==> src/rtl/pc_seq_pkg.sv <==
// Shared types and helpers for the program-counter sequencer.
// Used by pc_sequencer (optional call/return link enabled by PC_SEQUENCER_LINK_EN).
package pc_seq_pkg;

    typedef enum logic [1:0] {
        IDLE = 2'd0,
        RUN  = 2'd1,
        DONE = 2'd2
    } seq_state_e;

    localparam int PC_RESET = 0;

    // Sign-extends the low imm_w bits of imm to 64 bits; callers size-cast to D.
    function automatic logic [63:0] sext_imm(input logic [63:0] imm, input int imm_w);
        logic signed [63:0] w_shifted;
        w_shifted = $signed(imm << (64 - imm_w));
        return w_shifted >>> (64 - imm_w);
    endfunction

endpackage

==> src/rtl/branch_lut.sv <==
// Branch-offset lookup table: LUT_DEPTH x D register file with one synchronous
// write port and one combinational read port (read returns pre-write contents).
module branch_lut #(
    parameter int D         = 12,
    parameter int LUT_DEPTH = 16,
    parameter int SEL_W     = $clog2(LUT_DEPTH)
) (
    input  logic             i_clk,
    input  logic             i_rst_n,
    input  logic             i_we,
    input  logic [SEL_W-1:0] i_waddr,
    input  logic [D-1:0]     i_wdata,
    input  logic [SEL_W-1:0] i_raddr,
    output logic [D-1:0]     o_rdata
);

    logic [D-1:0] r_mem [LUT_DEPTH];

    // NOTE: the table is small and must read back zero after reset, so it is
    // built from resettable flops rather than an inferred RAM macro.
    always_ff @(posedge i_clk or negedge i_rst_n) begin
        if (!i_rst_n) begin
            for (int i = 0; i < LUT_DEPTH; i++) begin
                r_mem[i] <= '0;
            end
        end else if (i_we) begin
            r_mem[i_waddr] <= i_wdata;
        end
    end

    assign o_rdata = r_mem[i_raddr];

endmodule

==> src/rtl/pc_sequencer.sv <==
// Program-counter sequencer: PC register, IDLE/RUN/DONE control FSM and branch
// target selection. Define PC_SEQUENCER_LINK_EN to add call/ret and a link register.
module pc_sequencer
    import pc_seq_pkg::*;
#(
    parameter int D         = 12,
    parameter int IMM_W     = 4,
    parameter int LUT_DEPTH = 16,
    parameter int SEL_W     = $clog2(LUT_DEPTH)
) (
    input  logic             Clk,
    input  logic             Reset,
    input  logic             start,
    input  logic             halt,
    input  logic             stall,
    input  logic             branch_en,
    input  logic             imm_or_lut,
    input  logic             abs_sel,
    input  logic [IMM_W-1:0] pc_ctrl_input,
    input  logic             lut_we,
    input  logic [SEL_W-1:0] lut_waddr,
    input  logic [D-1:0]     lut_wdata,
`ifdef PC_SEQUENCER_LINK_EN
    input  logic             call,
    input  logic             ret,
    output logic [D-1:0]     link_addr,
`endif
    output logic [D-1:0]     prog_counter,
    output logic             running,
    output logic             done
);

    localparam logic [D-1:0] PC_ONE  = D'(1);
    localparam logic [D-1:0] PC_INIT = D'(PC_RESET);

    seq_state_e   r_state;
    seq_state_e   w_state_nxt;
    logic [D-1:0] r_pc;
    logic [D-1:0] w_pc_nxt;
    logic [D-1:0] w_lut_rdata;
    logic [D-1:0] w_imm_ext;
    logic [D-1:0] w_branch_tgt;

    branch_lut #(
        .D         (D),
        .LUT_DEPTH (LUT_DEPTH),
        .SEL_W     (SEL_W)
    ) u_lut (
        .i_clk   (Clk),
        .i_rst_n (Reset),
        .i_we    (lut_we),
        .i_waddr (lut_waddr),
        .i_wdata (lut_wdata),
        .i_raddr (pc_ctrl_input[SEL_W-1:0]),
        .o_rdata (w_lut_rdata)
    );

    assign w_imm_ext    = D'(sext_imm(64'(pc_ctrl_input), IMM_W));
    assign w_branch_tgt = !imm_or_lut ? (r_pc + w_imm_ext)
                        : abs_sel     ? w_lut_rdata
                        :               (r_pc + w_lut_rdata);

`ifdef PC_SEQUENCER_LINK_EN
    logic [D-1:0] r_link;
    logic [D-1:0] w_link_nxt;
    assign link_addr = r_link;
`endif

    // NOTE: every output of this block gets a default first, so no path through
    // the case statement can leave a signal unassigned and infer a latch.
    always_comb begin
        w_state_nxt = r_state;
        w_pc_nxt    = r_pc;
`ifdef PC_SEQUENCER_LINK_EN
        w_link_nxt  = r_link;
`endif
        case (r_state)
            IDLE: begin
                w_pc_nxt = PC_INIT;
                if (start) begin
                    w_state_nxt = RUN;
                end
            end
            RUN: begin
                if (halt) begin
                    w_state_nxt = DONE;
                end else if (!stall) begin
`ifdef PC_SEQUENCER_LINK_EN
                    if (ret) begin
                        w_pc_nxt = r_link;
                    end else if (branch_en || call) begin
                        w_pc_nxt = w_branch_tgt;
                        if (call) begin
                            w_link_nxt = r_pc + PC_ONE;
                        end
                    end else begin
                        w_pc_nxt = r_pc + PC_ONE;
                    end
`else
                    if (branch_en) begin
                        w_pc_nxt = w_branch_tgt;
                    end else begin
                        w_pc_nxt = r_pc + PC_ONE;
                    end
`endif
                end
            end
            DONE: begin
                if (start) begin
                    w_state_nxt = RUN;
                    w_pc_nxt    = PC_INIT;
                end
            end
            default: begin
                w_state_nxt = IDLE;
                w_pc_nxt    = PC_INIT;
            end
        endcase
    end

    // NOTE: state registers use non-blocking assignments so every flop samples
    // values from before the edge, independent of statement order.
    always_ff @(posedge Clk or negedge Reset) begin
        if (!Reset) begin
            r_state <= IDLE;
            r_pc    <= PC_INIT;
        end else begin
            r_state <= w_state_nxt;
            r_pc    <= w_pc_nxt;
        end
    end

`ifdef PC_SEQUENCER_LINK_EN
    always_ff @(posedge Clk or negedge Reset) begin
        if (!Reset) begin
            r_link <= PC_INIT;
        end else begin
            r_link <= w_link_nxt;
        end
    end
`endif

    assign prog_counter = r_pc;
    assign running      = (r_state == RUN);
    assign done         = (r_state == DONE);

endmodule

==> config.mk <==
export PLATFORM = ihp-sg13g2
export DESIGN_NAME = pc_sequencer
export DESIGN_NICKNAME = d
export VERILOG_FILES = /design/src/rtl/pc_seq_pkg.sv /design/src/rtl/branch_lut.sv /design/src/rtl/pc_sequencer.sv
export SDC_FILE = /design/constraint.sdc
export NUM_CORES = 1
export LEC_CHECK = 0
export BUFFER_PORTS_ARGS = -buffer_cell sg13g2_buf_1
export CORE_ASPECT_RATIO = 0.7
export CORE_MARGIN = 25
export CORE_UTILIZATION = 35
export CTS_CLUSTER_DIAMETER = 60
export DETAILED_ROUTE_END_ITERATION = 6
export GPL_TIMING_DRIVEN = 0
export PLACE_DENSITY = 0.56
export SETUP_SLACK_MARGIN = 0.5
export SYNTH_ARGS = -nofsm -noshare
export SYNTH_HDL_FRONTEND = slang
export SYNTH_SLANG_ARGS = --single-unit
==> constraint.sdc <==
create_clock -name Clk -period 7.69 [get_ports Clk]
set_clock_uncertainty 0.2 [all_clocks]
set_input_delay 1.538 -clock Clk [delete_from_list [all_inputs] [get_ports Clk]]
set_output_delay 1.538 -clock Clk [all_outputs]
set_load 0.02 [all_outputs]
==> metrics.yaml, run 1 <==
status: "finished, final reports clean"
start_util_pct: 35.5
post_drt_via_cell_ratio: 7.05
cellPowerDensity_nw_per_um2: 146
antenna_left: 0
fill_cells: 3291
grt_max_degree: 9
start_kind: "input pin"
yosysTopAreaCell: "dfrbpq_1"
postPlaceCellArea_sq_um: 20600
drt-total-wl_um: 44900
synthesis.area_sq_um: 19800
setup_viol: 0
synthFlopType: "dfrbpq_1"
syn_nets: 901
p_total_mw: 3.25
dpl.hpwl_um: 34000
crit_path_end_kind: "flip-flop"
final_layout_size_suffix_gt1_share_pct: 5.66
via_count: 7227
rsz0062_at_grt: "false"
final_util_pct: 39.8
dr.pass1.iters: 4
yosys.area.top_type_share_pct: 51.0
pwr-share-comb_pct: 13.2
drt-initial-drc-count: 356
drc: 0
io_pins: 43
nets: 1049
cts.hold.buffers_added: 0
syn_avg_cell_area_sq_um: 22.7
cts_setup_buffers: 0
cts_buffer_depth: 3
row_count: 52
finalHoldViolations: 0
cp_max_fo: 8
slew_headroom_pct: 73.6
final_cell_mix: "mux2_1 (213), dfrbpq_1 (206), buf_1 (186), mux4_1 (53), nor2_1 (47)"
cts_max_level: 2
avgRoutedWirePerCell_um: 43.8
p_int_mw: 2.64
gr-total-overflow: 0
clock.fmax_mhz: 202
grt_pass1_vias: 8172
p_clk_share_pct: 30.4
syn2layout_area_growth_pct: 12.2
die_x_um: 334
io_buffers: 22
grt_first_pass_wirelength_um: 65300
ys_types: 36
root_buffer: "buf_16"
clk_pin_slew_ns: 0.03
fin_crit_ns: 4.96
drv_fanout: 0
power_switching_share_pct: 18.6
core-area_sq_um: 55800
tap_cells: 0
hold_class: "flip-flop to flip-flop"
die_h_um: 249
cts_tree: "done"
antenna_found_initial: 0
cts.sinks: 206
cp.arrival_ns: 4.89
gp_congestion: 0.466
yosys_register_bits: 206
diodes: 0
tightestPinTransition_ns: 0.662
maxCapViolations: 0
whs_ns: 0.114
register_area_sq_um: 10100
numCtsBuffers: 33
synth-seq-area-share_pct: 51.0
yosys_warnings: 1
grt_usage_pct: 7.06
cts.repair.resized: 0
setup_tns_ns: 0
clock_latency_ns: 0.25
multiInputGateArea_sq_um: 8700
p_seq_share_pct: 56.4
synth_area_leaders: "dfrbpq_1 (51%), mux2_1 (20%), mux4_1 (10%)"
layout_commonest_cell: "mux2_1"
die-area_sq_um: 83200
final_area_sq_um: 22200
netlist_instances: 872
switchingPower_mw: 0.605
irDropWorstVdd_mv: 1.63
crit_required_ns: 7.62
finalCritPeriodShare_pct: 64.5
total_leakage_power_nw: 2250
critical_path_class: "input pin to flip-flop"
slew_viol_final: 0
[logic make-up after synthesis]
group / share of synthesized area, %
flops: 51.0
simple gates: 7.53
mux: 29.7
compound gates: 4.73
buf+inv: 5.03
xor+xnor: 1.98
[power groups by stage]
stage | sequential, mW | combinational [mW] | clock [mW]
detailed placement | 1.84 | 0.425 | 0
finish | 1.83 | 0.428 | 0.988
floorplan | 1.81 | 0.320 | 0
global route | 1.85 | 0.465 | 1.02
global placement | 1.87 | 0.407 | 0
CTS | 1.83 | 0.427 | 0.989
[cell type report]
type | instances | area share, %
flip-flops and latches | 206 | 45.5
multi-input cells | 555 | 39.2
repair buffers | 113 | 3.69
inverters | 23 | 0.605
clock buffers | 34 | 6.95
plain buffers | 88 | 3.88
clock inverters | 6 | 0.204
[sequential cells by signal, indices dropped and copies added, names as in the netlist]
name and cells:
u_lut.r_mem 192, prog_counter 12, r_state 2
[synth_stat cells, types with 4 or more instances]
master    instances
a22oi_1          10
a21o_1            5
nand2b_1         11
buf_16            4
nor3_1           17
buf_4             4
xor2_1            5
mux2_1          213
dfrbpq_1        206
inv_1            20
and2_1           13
nand2_1          27
o21ai_1          45
mux4_1           53
buf_2             5
a21oi_1          28
or3_1             8
nand3_1          12
nor2_1           47
xnor2_1          22
nor4_1            5
buf_1            73
nor2b_1           7
a221oi_1          6
nand4_1           8
[critical path: stages]
cell,delay [ns]
buf_16,0.07
buf_16,0.08
buf_1,0.34
buf_4,0.23
buf_1,0.35
buf_4,0.23
buf_1,0.27
and2_1,0.16
a21oi_1,0.04
a21oi_1,0.25
a22oi_1,0.27
a22oi_1,0.21
nor3_2,0.11
o21ai_1,0.15
a21o_1,0.18
a221oi_1,0.10
nor4_1,0.19
o21ai_1,0.10
[layer usage]
layer / global-route usage [%] / up-vias / routed length (um)
Metal3: 14.1 / 81 / 24600
Metal2: 14.0 / 3469 / 19900
Metal5: 0 / - / 0
Metal1: - / 3677 / -
Metal4: 0 / 0 / 330
[worst paths after layout]
kind | cells past startpoint | to | slack, ns | startpoint
setup / recovery | 18 | prog_counter[11] | 2.73 | pc_ctrl_input[2]
hold / removal | 1 | u_lut.r_mem[20] | 0.11 | u_lut.r_mem[20]
setup reg to reg | 15 | prog_counter[11] | 4.93 | prog_counter[1]
hold reg to reg | 1 | u_lut.r_mem[20] | 0.11 | u_lut.r_mem[20]
max in group asynchronous | 5 | u_lut.r_mem[159] | 4.86 | Reset
min in group asynchronous | 2 | u_lut.r_mem[96] | 1.53 | Reset
[per-stage QoR]
| step | instances | setup slack [ns] |
|---|---|---|
| 6_report | 1025 | 2.73 |
| 5_1_grt | 1025 | 2.44 |
| 4_1_cts | 1025 | 2.78 |
| 3_5_place_dp | 985 | 2.49 |
| 3_3_place_gp | 894 | 0.528 |
| 2_1_floorplan | 872 | 4.04 |
(Power assumes the default switching activity.)
==> inputs of run 2 (changes only) <==
==> constraint.sdc (replaced) <==
create_clock -name Clk -period 4.7 [get_ports Clk]
set_clock_uncertainty 0.2 [all_clocks]
set_input_delay 0.94 -clock Clk [delete_from_list [all_inputs] [get_ports Clk]]
set_output_delay 0.94 -clock Clk [all_outputs]
set_load 0.02 [all_outputs]
==> run 2 against run 1 <==
Against the previous run: setup slack got worse by 1.9 ns; sequential power rose by 63%; non-clock buffer count did not move; die area did not move; via count fell by 0.25%; power rose by 63%; worst hold slack barely moved; clock-buffer cell count did not move; register-to-register slack got worse by 3.0 ns; critical endpoint unchanged.
==> metrics.yaml, run 2 (synthesized netlist as in run 1, its figures left out) <==
cts.sinks: 206
clock.fmax_mhz: 259
setup_slack_ns: 0.845
finalHoldViolations: 0
slew_viol_final: 0
clk_pin_slew_ns: 0.02
final_util_pct: 39.8
clock_latency_ns: 0.25
total_leakage_power_nw: 2250
drt-initial-drc-count: 343
cts_tree: "done"
io_buffers: 22
via_count: 7209
rsz0062_at_grt: "false"
p_total_mw: 5.31
cts_max_level: 2
grt_max_degree: 9
die-area_sq_um: 83200
tightestPinTransition_ns: 0.656
avgRoutedWirePerCell_um: 43.8
tap_cells: 0
status: "finished, final reports clean"
p_int_mw: 4.32
switchingPower_mw: 0.987
diodes: 0
numCtsBuffers: 33
drc: 0
setup_tns_ns: 0
slew_headroom_pct: 73.8
die_x_um: 334
whs_ns: 0.114
grt_pass1_vias: 8172
p_seq_share_pct: 56.4
crit_required_ns: 4.62
pwr-share-comb_pct: 13.2
root_buffer: "buf_16"
final_area_sq_um: 22200
r2r_slack_ns: 1.93
antenna_left: 0
fin_crit_ns: 3.85
dpl.hpwl_um: 34000
crit_path_end_kind: "flip-flop"
drt-total-wl_um: 44800
start_util_pct: 35.5
cellPowerDensity_nw_per_um2: 239
p_clk_share_pct: 30.4
grt_first_pass_wirelength_um: 65300
cp.arrival_ns: 3.78
dp_cells: 985
dr.pass1.iters: 4
power_switching_share_pct: 18.6
irDropWorstVdd_mv: 2.66
regMostFlops: "u_lut.r_mem"
postPlaceCellArea_sq_um: 20600
nets: 1049
gp_congestion: 0.466
start_kind: "input pin"
cts.hold.buffers_added: 0
drv_fanout: 0
core-area_sq_um: 55800
largest_reg_flops: 192
maxCapViolations: 0
hold_class: "flip-flop to flip-flop"
final_layout_size_suffix_gt1_share_pct: 6.15
final_cell_count_no_fill: 1025
row_count: 52
critical_path_class: "input pin to flip-flop"
layout_commonest_cell: "mux2_1"
cts_buffer_depth: 3
antenna_found_initial: 0
setup_viol: 0
finalCritPeriodShare_pct: 82.0
syn2layout_area_growth_pct: 12.2
grt_usage_pct: 7.06
die_h_um: 249
io_pins: 43
cts_setup_buffers: 0
gr-total-overflow: 0
pre_cts_slack_ns: 0.102
post_drt_via_cell_ratio: 7.03
final_cell_mix: "mux2_1 (213), dfrbpq_1 (206), buf_1 (181), mux4_1 (53), nor2_1 (47)"
cp_max_fo: 8
## run 2: cell types whose count changed in the layout (fill, tap and decap cells not counted)
| cell | change |
|---|---|
| buf_2 | +5 |
| buf_1 | -5 |
## run 2: final cells by class
type                       count  area (sq um)
multi-input combinational    555          8700
fill                        3292         33600
clock inverter                 6          45.4
clock buffer                  34          1540
sequential                   206         10100
buffer                        88           862
timing repair buffer         113           829
inverter                      23           134
## run 2: power groups by stage
| stage | registers [mW] | logic, mW | clock network, mW |
|---|---|---|---|
| 2_1_floorplan | 2.97 | 0.523 | 0 |
| 3_3_place_gp | 3.05 | 0.665 | 0 |
| 3_5_place_dp | 3.01 | 0.695 | 0 |
| 4_1_cts | 2.99 | 0.698 | 1.62 |
| 5_1_grt | 3.02 | 0.761 | 1.68 |
| 6_report | 2.99 | 0.702 | 1.61 |
## run 2: final timing paths
check	from	end	cells past startpoint
min reg2reg	u_lut.r_mem[173]	u_lut.r_mem[173]	1
max reg2reg	prog_counter[1]	prog_counter[11]	15
min	u_lut.r_mem[173]	u_lut.r_mem[173]	1
max	pc_ctrl_input[2]	prog_counter[11]	18
max in group asynchronous	Reset	u_lut.r_mem[111]	5
min in group asynchronous	Reset	u_lut.r_mem[120]	2
## run 2: repair_timing
action | in CTS | in global routing
resized for setup | 2 | 3
endpoints found under the setup margin | 3 | 4
cloned | 0 | 0
pin swaps | 0 | 1
## run 2: routing by layer
metal	routed length (um)	global-route usage, %
Metal5	4	0
Metal4	303	0
Metal3	24700	14.1
Metal2	19900	14.0
## run 2: worst max-delay path, cell delays in order
cell and delay (ns):
buf_16 0.07, buf_16 0.08, buf_2 0.21, buf_4 0.18, buf_2 0.22, buf_4 0.18
buf_2 0.18, and2_1 0.12, a21oi_1 0.04, a21oi_1 0.25, a22oi_1 0.27, a22oi_1 0.21
nor3_2 0.11, o21ai_1 0.15, a21o_1 0.17, a221oi_1 0.10, nor4_1 0.19, o21ai_1 0.10
